File: src/rtl/vend_ctrl_if.sv
// vend_ctrl_if: coin-sense inputs and vend/return outputs of the vend controller
//   master: coin mechanism side (drives N, D, Q, cancel; observes the rest)
//   slave : vend_ctrl side (drives Dispense, ReturnNickle, ReturnDime, CoinReject, busy, credit, vend_count)
interface vend_ctrl_if #(
  parameter int CREDIT_W = 8,
  parameter int CNT_W    = 16
);
  logic                N;
  logic                D;
  logic                Q;
  logic                cancel;
  logic                Dispense;
  logic                ReturnNickle;
  logic                ReturnDime;
  logic                CoinReject;
  logic                busy;
  logic [CREDIT_W-1:0] credit;
  logic [CNT_W-1:0]    vend_count;
  modport master (
    output N, D, Q, cancel,
    input  Dispense, ReturnNickle, ReturnDime, CoinReject, busy, credit, vend_count
  );
  modport slave (
    input  N, D, Q, cancel,
    output Dispense, ReturnNickle, ReturnDime, CoinReject, busy, credit, vend_count
  );
endinterface

File: src/rtl/vend_ctrl.sv
// vend_ctrl: accumulates coin credit to PRICE, pulses Dispense, then returns change one coin per cycle
//   clk : rising-edge clock
//   rst : synchronous active-low reset
//   bus : vend_ctrl_if.slave (coin sense in; dispense/return/reject pulses, busy, credit, vend_count out)
module vend_ctrl #(
  parameter int PRICE    = 25,
  parameter int CREDIT_W = 8,
  parameter int CNT_W    = 16
) (
  input logic        clk,
  input logic        rst,
  vend_ctrl_if.slave bus
);
  if ((PRICE % 5) != 0 || PRICE < 5 || PRICE > 250 || (PRICE + 20) >= (1 << CREDIT_W)) begin : g_bad_param
    $error("vend_ctrl: PRICE must be a multiple of 5 in 5..250 and CREDIT_W must hold PRICE+20");
  end
  typedef enum logic [1:0] {IDLE, VEND, CHANGE} state_t;
  localparam logic [CREDIT_W-1:0] P   = CREDIT_W'(PRICE);
  localparam logic [CREDIT_W-1:0] C5  = CREDIT_W'(5);
  localparam logic [CREDIT_W-1:0] C10 = CREDIT_W'(10);
  localparam logic [CREDIT_W-1:0] C25 = CREDIT_W'(25);
  state_t              state_q, state_d;
  logic [CREDIT_W-1:0] credit_q, credit_d, coin_val;
  logic [CNT_W-1:0]    cnt_q, cnt_d;
  logic                any_coin, take_coin;
  assign any_coin  = bus.N | bus.D | bus.Q;
  assign take_coin = state_q == IDLE && !bus.cancel;
  assign coin_val  = bus.Q ? C25 : bus.D ? C10 : bus.N ? C5 : '0;
  // when a coin is accepted only the lower-priority extras bounce; otherwise every sensed coin bounces
  assign bus.CoinReject   = take_coin ? ((bus.Q & (bus.D | bus.N)) | (bus.D & bus.N)) : any_coin;
  assign bus.Dispense     = state_q == VEND;
  assign bus.ReturnDime   = state_q == CHANGE && credit_q >= C10;
  assign bus.ReturnNickle = state_q == CHANGE && credit_q == C5;
  assign bus.busy         = state_q != IDLE;
  assign bus.credit       = credit_q;
  assign bus.vend_count   = cnt_q;
  always_comb begin
    state_d  = state_q;
    credit_d = credit_q;
    cnt_d    = cnt_q;
    case (state_q)
      IDLE: begin
        if (bus.cancel) begin
          state_d = credit_q != '0 ? CHANGE : IDLE;
        end else if (any_coin) begin
          credit_d = credit_q + coin_val;
          state_d  = credit_d >= P ? VEND : IDLE;
        end
      end
      VEND: begin
        credit_d = credit_q - P;
        cnt_d    = &cnt_q ? cnt_q : cnt_q + 1'b1;
        state_d  = credit_d != '0 ? CHANGE : IDLE;
      end
      CHANGE: begin
        // credit is a multiple of 5, so below 10 it can only be the final nickel
        credit_d = credit_q >= C10 ? credit_q - C10 : '0;
        state_d  = credit_d == '0 ? IDLE : CHANGE;
      end
      default: state_d = IDLE;
    endcase
  end
  always_ff @(posedge clk) begin
    if (!rst) begin
      state_q  <= IDLE;
      credit_q <= '0;
      cnt_q    <= '0;
    end else begin
      state_q  <= state_d;
      credit_q <= credit_d;
      cnt_q    <= cnt_d;
    end
  end
endmodule

File: src/flat_wrapper.sv
// flat-port wrapper written by rule: the top's interface ports become plain ports
module vend_ctrl_flat 
#(
  parameter int PRICE    = 25,
  parameter int CREDIT_W = 8,
  parameter int CNT_W    = 16
)
  (clk, rst, bus_N, bus_D, bus_Q, bus_cancel, bus_Dispense, bus_ReturnNickle, bus_ReturnDime, bus_CoinReject, bus_busy, bus_credit, bus_vend_count);
  vend_ctrl_if #(.CREDIT_W(CREDIT_W), .CNT_W(CNT_W)) bus_i ();
  input logic clk;
  input logic rst;
  input wire logic [$bits(bus_i.N)-1:0] bus_N;
  input wire logic [$bits(bus_i.D)-1:0] bus_D;
  input wire logic [$bits(bus_i.Q)-1:0] bus_Q;
  input wire logic [$bits(bus_i.cancel)-1:0] bus_cancel;
  output wire logic [$bits(bus_i.Dispense)-1:0] bus_Dispense;
  output wire logic [$bits(bus_i.ReturnNickle)-1:0] bus_ReturnNickle;
  output wire logic [$bits(bus_i.ReturnDime)-1:0] bus_ReturnDime;
  output wire logic [$bits(bus_i.CoinReject)-1:0] bus_CoinReject;
  output wire logic [$bits(bus_i.busy)-1:0] bus_busy;
  output wire logic [$bits(bus_i.credit)-1:0] bus_credit;
  output wire logic [$bits(bus_i.vend_count)-1:0] bus_vend_count;
  assign bus_i.N = bus_N;
  assign bus_i.D = bus_D;
  assign bus_i.Q = bus_Q;
  assign bus_i.cancel = bus_cancel;
  assign bus_Dispense = bus_i.Dispense;
  assign bus_ReturnNickle = bus_i.ReturnNickle;
  assign bus_ReturnDime = bus_i.ReturnDime;
  assign bus_CoinReject = bus_i.CoinReject;
  assign bus_busy = bus_i.busy;
  assign bus_credit = bus_i.credit;
  assign bus_vend_count = bus_i.vend_count;
  vend_ctrl #(.PRICE(PRICE), .CREDIT_W(CREDIT_W), .CNT_W(CNT_W)) u_core (.clk(clk), .rst(rst), .bus(bus_i));
endmodule
File: config.mk
export PLATFORM = asap7
export DESIGN_NAME = vend_ctrl_flat
export DESIGN_NICKNAME = d
export VERILOG_FILES = /design/src/rtl/vend_ctrl_if.sv /design/src/rtl/vend_ctrl.sv /design/src/flat_wrapper.sv
export SDC_FILE = /design/constraint.sdc
export NUM_CORES = 1
export LEC_CHECK = 0
export BUFFER_PORTS_ARGS = -buffer_cell BUFx2_ASAP7_75t_R
export CAP_MARGIN = 20
export CORE_MARGIN = 2.5
export CORE_UTILIZATION = 40
export CORNER = BC
export DETAILED_ROUTE_END_ITERATION = 6
export RECOVER_POWER = 50
export SLEW_MARGIN = 25
export SYNTH_ARGS = -nofsm -noshare
export SYNTH_HDL_FRONTEND = slang
export SYNTH_SLANG_ARGS = --single-unit
File: constraint.sdc
# times in ps, capacitances in fF
create_clock -name clk -period 240 [get_ports clk]
set_input_delay 48 -clock clk [delete_from_list [all_inputs] [get_ports clk]]
set_output_delay 48 -clock clk [all_outputs]
set_load 2 [all_outputs]
==> results of run 1 <==
cell type report:
type                    instances  area, um2
fillers                       407       36.7
flip-flops and latches         26       7.60
inverters                      37       1.69
clock inverters                 1     0.0729
clock buffers                   3      0.219
well taps                      62       1.81
repair buffers                 64       5.06
multi-input cells             183       19.2
final timing paths:
check / endpoint / slack (ps) / cells after the start
max: bus_ReturnDime / 6 / 5
min: u_core.bus.vend_count[7] / 33 / 2
max reg2reg: u_core.bus.credit[7] / 16 / 8
min reg2reg: u_core.bus.vend_count[15] / 40 / 1
sequential cells by signal (all words and copies together), names as in the netlist:
name / count
u_core.bus.vend_count: 16
u_core.bus.credit: 8
u_core.state_q: 2
worst max-delay path, stage by stage, from the launching register on:
cell and delay [ps]:
DFFHQNx1 45, BUFx4f 21, AND2x2 23, NOR2x1 10, OA21x2 25, BUFx2 19
cells by family after synthesis:
logic type / count (synthesis)
xor gates and xnor gates: 11
adders and majority gates: 1
and+or+nand+nor: 95
DFF: 26
buffers and inverters: 55
AOI/OAI and AO/OA: 76
layer usage:
layer / vias to the layer above / global-route usage (%) / routed length [um]
M1: 1022 / - / -
M2: 1317 / 9.56 / 278
M3: 138 / 9.29 / 361
M4: 20 / 1.55 / 67
M5: 0 / 1.09 / 17
M6: 0 / 0 / 0
M7: - / 0 / 0
stage by stage:
step | instance area, um2 | hold WS [ps]
2_1_floorplan | 30.2 | 37.3
3_3_place_gp | 34.8 | 38.6
3_5_place_dp | 34.8 | 39.0
4_1_cts | 35.2 | 32.0
5_1_grt | 35.7 | 31.9
6_report | 35.7 | 32.6
repair_timing:
action                     4_1_cts  5_1_grt
gates resized for setup          3        3
setup endpoints to repair        2        2
setup buffers                    0        6
cells in the final DEF (no fill, tap or decap), drive strengths merged, types with 11 or more instances in the layout:
cell type / n
OA21: 23
BUF: 67
NOR2: 13
DFFHQN: 26
XNOR2: 11
INV: 38
OR3: 11
OR4: 11
OR2: 11
OA211: 12
AO21: 15
AND2: 13
AND3: 16
report_power, final:
| group | switching [mW] | internal (mW) | total, mW |
|---|---|---|---|
| combinational | 0.354 | 0.379 | 0.733 |
| sequential | 0.0253 | 0.217 | 0.242 |
| clock | 0.0548 | 0.0198 | 0.0747 |
==> summary.txt, run 1 <==
Run status
  – Status: complete, no violations

Critical path
  – CP Data Arrival Time: 186 ps
  – Req. time, crit path: ~190 ps
  – RR Startpoint: u_core.bus.credit[2]
  – Startpoint Class: register
  – Worst Setup End Kind: output pin
  – Critical path class: reg2out
  – CP startpoint: u_core.bus.credit[1]
  – Critical-path maximum fanout: 12

Cells and area
  – Finished Core Util: 49.3%
  – # nets final: 321
  – Non-filler cells, final: roughly 380
  – Synth-to-layout area growth: 18.1%
  – Fraction of layout cells with a size suffix above 1: 47.8%
  – Number of inserted diodes: 0

Floorplanning
  – Die W: 13.7 um
  – Core box area: 72.3 um2
  – FP Rows: 31
  – Initial Util: 41.8%
  – Die footprint: 187 um2
  – # IOs: 35
  – Height of the die: ~14 um

Placed design
  – Routability cong.: around 0.54
  – PortBufs: 34
  – Pre-CTS WS: 11.3 ps
  – Dpl cells: 366
  – Post-DP HPWL: ~570 um

Yosys
  – Compound-cell area share of the yosys netlist: 28.3%
  – XOR/XNOR Fraction of Synth Area: 5.89%
  – Mapped Cells: 264
  – Register area share after synthesis: 25.1%
  – Top cell type's share of synthesized area: 25.1%
  – Syn Nets: 270
  – Seq cells post-synth: 26
  – Adder-cell share of the synthesized area: less than 1%
  – Mapped Avg Cell Area: 0.114 um2
  – Most instantiated library cell after synthesis: INVx1
  – Cell variety after synth: 34
  – Post-synthesis share of cell area spent on and, or, nand and nor gates: 28.8%
  – Ys flop type: DFFHQNx1
  – Yosys top cell by area: DFFHQNx1
  – Top cells by count, synth: INVx1, DFFHQNx1, OA21x2
  – Yosys warns: 1
  – Ys async rst share: 0%
  – Mapped cell area: 30.2 um2
  – Synth area leaders: DFFHQNx1, OA21x2, XNOR2x2
  – Largest family of logic cells by synthesized area: simple AND/OR/NAND/NOR gates

Pwr
  – Pleak: 24.0 nW
  – Worst vdd rail ir drop: slightly above 0.006 V
  – Final Power: 1.05 mW
  – Power Dens Cells: 29400 mW/mm2

GRT
  – Vias in the first global route: 2258
  – Grt ovf: 0
  – Overall Global Routing Usage: 4.47%
  – Largest net degree at the start of global routing: 17
  – First-pass GRT wire length: 1130 um

Timing
  – RSZ-0062 raised after global routing: false
  – Setup_tns: 0 ps
  – Setup Viol. Count Final: 0
  – Crit path time final: 234 ps
  – Slew @ Worst Pin: 44.6 ps
  – Slew margin rel.: between 80% and 90%
  – FMAX: 4270 MHz
  – Max Slew Vio Count: 0
  – Clock Skew: about 3.6 ps
  – Count of final hold-check violations: 0
  – Final Cycle Share: 97.6%
  – Setup WS post-layout: 5.85 ps

Clocking
  – Post-CTS Hold Buffers: 0
  – H-tree depth: 1
  – CTS tree: built
  – CTS Root Cell: BUFx2
  – Worst-skew pair later-pin latency: between 30 and 40 ps
  – Max clock buf depth: 2
  – Num CTS Buffers: 3
  – CTS Sinks: 26
  – Reg clk slew, reported paths: 35 ps

Min path
  – HP Start: rst
  – Worst hold path class: in2reg

Drt
  – Drt wl/cell: 1.93 um
  – Drt initial violations: 47
  – Vias per cell: 6.64
  – DRC: 0
  – Final wirelength: 725 um
  – Vias: 2497
  – Drt first pass iters: 4
  – DRT antenna net count: 0

Job
  – # Max-Cap Violations: 0
Note: power is estimated with default switching activity, not from simulation.
==> run 2, diff against run 1 <==
CORE_MARGIN = 1   (was 2.5)
MAX_ROUTING_LAYER = M5   (was unset)
==> summary.txt, run 2 (synthesis gave the netlist of run 1 again) <==
Cells and area
  – Number of inserted diodes: 0 (unchanged)
  – Synth-to-layout area growth: 17.6%
  – Fraction of layout cells with a size suffix above 1: 47.4% (-0.33 points)
  – Final Cell Area: 35.5 um2 (-0.41%)
  – Largest register FFs: 16 (unchanged)
  – # nets final: 319 (-0.62%)
  – Non-filler cells, final: 374 (-0.53%)
  – Commonest non-fill, non-tap cells in the layout: BUFx2, INVx1, DFFHQNx1
  – Most common cell after layout, fill and taps aside: BUFx2
  – Fillers: 408 (+0.25%)

Run status
  – Status: complete, no violations

Placed design
  – Dpl cell area: 34.9 um2 (+0.17%)
  – Pre-CTS WS: 10.2 ps (-1.14 ps)
  – PortBufs: 34 (unchanged)
  – Post-DP HPWL: 513 um (-11%)
  – Routability cong.: 0.576 (+7.7%)
  – Dpl cells: 366 (unchanged)

Drt
  – Final wirelength: 657 um (-9.4%)
  – Drt wl/cell: 1.76 um (-8.9%)
  – Vias: 2505 (+0.32%)
  – DRC: 0 (unchanged)
  – Drt initial violations: 69 (+47%)
  – DRT antenna net count: 0 (unchanged)
  – Drt first pass iters: 2 (-2)
  – Vias per cell: 6.70 (+0.86%)

Floorplanning
  – Core box area: 72.3 um2 (unchanged)
  – Die W: 10.7 um (-22%)
  – Height of the die: 10.7 um (-22%)
  – FP Rows: 31 (unchanged)
  – Initial Util: 41.8% (unchanged)
  – Die footprint: 114 um2 (-39%)
  – # IOs: 35 (unchanged)

Timing
  – Max Slew Vio Count: 0 (unchanged)
  – Slew @ Worst Pin: 53.1 ps (+8.56 ps)
  – Final Cycle Share: 96.4% (-1.1 points)
  – Clock Skew: 4.18 ps (+0.589 ps)
  – Crit path time final: 231 ps (-2.75 ps)
  – RSZ-0062 raised after global routing: false
  – Setup_tns: 0 ps (unchanged)
  – Setup Viol. Count Final: 0 (unchanged)
  – Slew margin rel.: 83.4% (-2.7 points)
  – FMAX: 4320 MHz (+1.2%)
  – Hold_ws: 35.3 ps (+2.70 ps)
  – Setup WS post-layout: 8.59 ps (+2.75 ps)
  – Count of final hold-check violations: 0 (unchanged)

Critical path
  – Worst Setup End Kind: output pin
  – Critical path class: reg2out
  – FF-to-FF setup slack: 15 ps (about the same)
  – CP Data Arrival Time: 183 ps (-3 ps)
  – Critical path, cell by cell: INVx1 > AND3x1 > AND4x1 > BUFx2
  – CP Buf/Inv Count: 2 (unchanged)
  – RR Startpoint: u_core.bus.credit[2]
  – Critical path's top delay family: flip-flops
  – Worst-path cell with the longest stage delay: DFFHQNx2
  – Req. time, crit path: 192 ps (about the same)
  – Critical-path maximum fanout: 9 (-3)
  – Startpoint Class: register
  – R2R cell count: 8 (unchanged)
  – FF-to-FF End: u_core.bus.credit[6]
  – Slowest cell delay on critical path: 60 ps (+15 ps)

Min path
  – HP Start: rst
  – Hold path depth: 2 (unchanged)
  – Worst hold path class: in2reg
  – WHS Endpoint: u_core.bus.vend_count[14]

GRT
  – Grt ovf: 0 (unchanged)
  – Overall Global Routing Usage: 9.19% (+4.7 points)
  – Vias in the first global route: 2291 (+1.5%)
  – First-pass GRT wire length: 1040 um (-7.9%)
  – Largest net degree at the start of global routing: 17 (unchanged)

Pwr
  – Power Dens Cells: 29500 mW/mm2 (about the same)
  – Pleak: 24.0 nW (about the same)
  – Worst vdd rail ir drop: 0.00504 V (-17%)

Clocking
  – Post-CTS Hold Buffers: 0 (unchanged)
  – Max clock buf depth: 2 (unchanged)
  – CTS Root Cell: BUFx2
  – Worst-skew pair later-pin latency: 38 ps (about the same)
  – Reg clk slew, reported paths: 37 ps (+2 ps)
  – Num CTS Buffers: 3 (unchanged)
  – CTS tree: built
  – CTS Sinks: 26 (unchanged)
  – H-tree depth: 1 (unchanged)

Job
  – # Max-Cap Violations: 0 (unchanged)
## run 2: cell count changes in the layout (fill, tap and decap cells not counted)
cell / previous run / this run
NOR2x1: 12 / 13
NOR2x2: 1 / 0
BUFx6f: 0 / 2
BUFx2: 42 / 43
DFFHQNx2: 1 / 2
DFFHQNx1: 25 / 24
BUFx4f: 1 / 0
BUFx3: 24 / 20
## run 2: worst max path at each step
stage | to | slack, ps | cells past startpoint | start
after detailed placement | u_core.state_q[0] | 10 | 8 | bus_D
after global placement | u_core.state_q[0] | 11 | 8 | bus_D
after global routing | bus_ReturnNickle | 1 | 4 | u_core.bus.credit[2]
after floorplan | u_core.bus.vend_count[5] | 20 | 7 | u_core.bus.vend_count[3]
after CTS | bus_ReturnNickle | 5 | 5 | u_core.bus.credit[0]
final | bus_ReturnNickle | 9 | 4 | u_core.bus.credit[2]
## run 2: cell type report
type,count,area (um2),area share [%]
Clock buffer,3,0.219,0.616
Clock inverter,1,0.0729,0.205
Inverter,37,1.69,4.76
Multi-Input combinational cell,183,19.2,53.9
Sequential cell,26,7.61,21.4
Tap cell,62,1.81,5.09
Timing Repair Buffer,62,4.96,14.0
## run 2: per-layer routing
| layer | wire length (um) | share of wire, % | global-route usage (%) |
|---|---|---|---|
| M5 | 22 | 3.3 | 2.25 |
| M6 | 0 | 0 | - |
| M7 | 0 | 0 | - |
| M4 | 48 | 7.3 | 1.26 |
| M3 | 309 | 47 | 13.7 |
| M2 | 275 | 42 | 17.1 |
## run 2: per-stage QoR
step | util [%] | total power [mW]
after global placement | 48.2 | 0.960
after CTS | 48.6 | 1.03
after floorplan | - | 0.862
after detailed placement | 48.2 | 0.956
after global routing | 49.1 | 1.08
final | 49.1 | 1.05
## run 2: what timing repair did
| item | in CTS | in global routing |
|---|---|---|
| hold endpoints to repair | 0 | 0 |
| endpoints found under the setup margin | 1 | 2 |
| setup buffers | 0 | 4 |
| pin swaps | 0 | 1 |
| gates resized for setup | 1 | 3 |
## run 2: power breakdown
part / internal, mW / leakage (nW) / switching (mW)
sequential: 0.218 / 4.34 / 0.0280
combinational: 0.379 / 19.5 / 0.347
clock: 0.0198 / 0.179 / 0.0547
total: 0.617 / 24.0 / 0.430
==> run 3, diff against run 2 <==
CORE_UTILIZATION = 45   (was 40)
PLACE_DENSITY = 0.67   (was unset)
==> summary.txt, run 3 (synthesis gave the netlist of run 1 again) <==
Run status
  – Status: complete, no violations

Cells and area
  – # nets final: 317 (-0.63%)
  – Number of inserted diodes: 0 (unchanged)
  – Commonest non-fill, non-tap cells in the layout: BUFx2, INVx1, OA21x2, DFFHQNx1, BUFx3
  – Largest register FFs: 16 (unchanged)
  – Finished Core Util: 53.5% (+4.4 points)
  – Most common cell after layout, fill and taps aside: BUFx2
  – Synth-to-layout area growth: 17.1%
  – Non-filler cells, final: 370 (-1.1%)
  – Final Cell Area: 35.4 um2 (-0.45%)
  – Fraction of layout cells with a size suffix above 1: 47.7% (+0.31 points)

Floorplanning
  – Height of the die: 10.2 um (-4.7%)
  – Core box area: 66.0 um2 (-8.7%)
  – Initial Util: 45.7% (+4.0 points)
  – Die footprint: 104 um2 (-9.1%)
  – FP Rows: 30 (-3.2%)
  – Die W: 10.2 um (-4.7%)
  – # IOs: 35 (unchanged)

Min path
  – Worst hold path class: in2reg
  – HP Start: rst
  – WHS Endpoint: u_core.bus.vend_count[7]
  – Hold path depth: 2 (unchanged)

Drt
  – Vias per cell: 6.74 (+0.64%)
  – Vias: 2494 (-0.44%)
  – DRT antenna net count: 0 (unchanged)
  – Drt initial violations: 66 (-4.3%)
  – Final wirelength: 649 um (-1.2%)
  – Drt first pass iters: 3 (+1)
  – Drt wl/cell: 1.75 um (-0.15%)
  – DRC: 0 (unchanged)

Timing
  – Setup Viol. Count Final: 0 (unchanged)
  – Count of final hold-check violations: 0 (unchanged)
  – FMAX: 4260 MHz (-1.3%)
  – Final Cycle Share: 97.7% (+1.3 points)
  – RSZ-0062 raised after global routing: false
  – Slew @ Worst Pin: 55.4 ps (+2.23 ps)
  – Setup_tns: 0 ps (unchanged)
  – Clock Skew: 3.53 ps (-0.644 ps)
  – Slew margin rel.: 82.7% (-0.70 points)
  – Max Slew Vio Count: 0 (unchanged)
  – Crit path time final: 235 ps (+3.13 ps)

Critical path
  – CP Data Arrival Time: 187 ps (+3 ps)
  – FF-to-FF End: u_core.bus.credit[7]
  – RR Startpoint: u_core.bus.credit[1]
  – Req. time, crit path: 192 ps (about the same)
  – R2R cell count: 9 (+1)
  – Critical path class: reg2out
  – Startpoint Class: register
  – Worst Setup End Kind: output pin
  – FF-to-FF setup slack: 10 ps (-4 ps)
  – Critical-path maximum fanout: 9 (unchanged)

GRT
  – Largest net degree at the start of global routing: 21 (+4)
  – Grt ovf: 0 (unchanged)
  – Overall Global Routing Usage: 10.2% (+1.0 points)
  – First-pass GRT wire length: 1040 um (-0.77%)
  – Vias in the first global route: 2283 (-0.35%)

Clocking
  – H-tree depth: 1 (unchanged)
  – Worst-skew pair later-pin latency: 39 ps (about the same)
  – CTS Sinks: 26 (unchanged)
  – Post-CTS Hold Buffers: 0 (unchanged)
  – Num CTS Buffers: 3 (unchanged)
  – CTS Root Cell: BUFx2
  – CTS tree: built
  – Max clock buf depth: 2 (unchanged)
  – Reg clk slew, reported paths: 36 ps (about the same)

Placed design
  – Dpl cells: 362 (-1.1%)
  – Dpl cell area: 34.7 um2 (-0.50%)
  – Post-DP HPWL: 504 um (-1.6%)
  – PortBufs: 34 (unchanged)
  – Routability cong.: 0.578 (+0.19%)

Pwr
  – Power Dens Cells: 29500 mW/mm2 (+0.15%)
  – Final Power: 1.04 mW (-0.31%)
  – Worst vdd rail ir drop: 0.00555 V (+10%)
  – Pleak: 24.0 nW (-0.35%)

Job
  – # Max-Cap Violations: 0 (unchanged)
run 3: cell types whose count changed in the layout (fill, tap and decap cells not counted), sizes merged:
cell and delta:
BUF -2
run 3: metal layers:
metal	share of wire (%)	wire length, um	GRT usage [%]
M3	49	316	16.0
M5	3.4	22	2.73
M2	40	261	17.9
M7	0	0	-
M6	0	0	-
M4	7.2	47	1.25
run 3: worst max-delay path by stage:
stage / from / to / slack (ps) / cells past startpoint
after CTS: u_core.bus.credit[2] / bus_ReturnNickle / 0.9 / 4
final: u_core.state_q[0] / bus_ReturnDime / 5 / 4
after global routing: u_core.state_q[0] / bus_ReturnDime / 0.3 / 4
after floorplan: u_core.bus.vend_count[3] / u_core.bus.vend_count[5] / 20 / 7
after global placement: bus_Q / u_core.state_q[0] / 14 / 8
after detailed placement: bus_Q / u_core.state_q[0] / 10 / 8
run 3: cell type report:
| cell class | instances | area [um2] |
|---|---|---|
| clock buffer | 3 | 0.219 |
| clock inverter | 1 | 0.0729 |
| fill | 385 | 30.7 |
| inverter | 37 | 1.71 |
| multi-input combinational | 183 | 19.2 |
| sequential | 26 | 7.63 |
| tap | 60 | 1.75 |
| timing repair buffer | 60 | 4.83 |
run 3: metrics by stage:
stage | setup WS, ps | hold slack, ps
after floorplan | 20.0 | 37.3
after global placement | 13.6 | 38.6
after detailed placement | 10.4 | 39.1
after CTS | 0.875 | 36.8
after global routing | 0.340 | 37.8
final | 5.46 | 36.5
run 3: power breakdown:
| group | total, mW | internal [mW] | switching [mW] |
|---|---|---|---|
| sequential | 0.252 | 0.219 | 0.0333 |
| combinational | 0.716 | 0.375 | 0.340 |
| clock | 0.0758 | 0.0199 | 0.0559 |
| total | 1.04 | 0.614 | 0.429 |
run 3: timing repair:
item	4_1_cts	5_1_grt
resized for setup	0	4
setup endpoints to repair	0	2
setup buffers	0	4
run 3: worst max-delay path, cell delays in order (launching register included):
cell      delay (ps)
DFFHQNx2          55
INVx2             15
NOR2x1            28
OA21x2            28
BUFx2             19
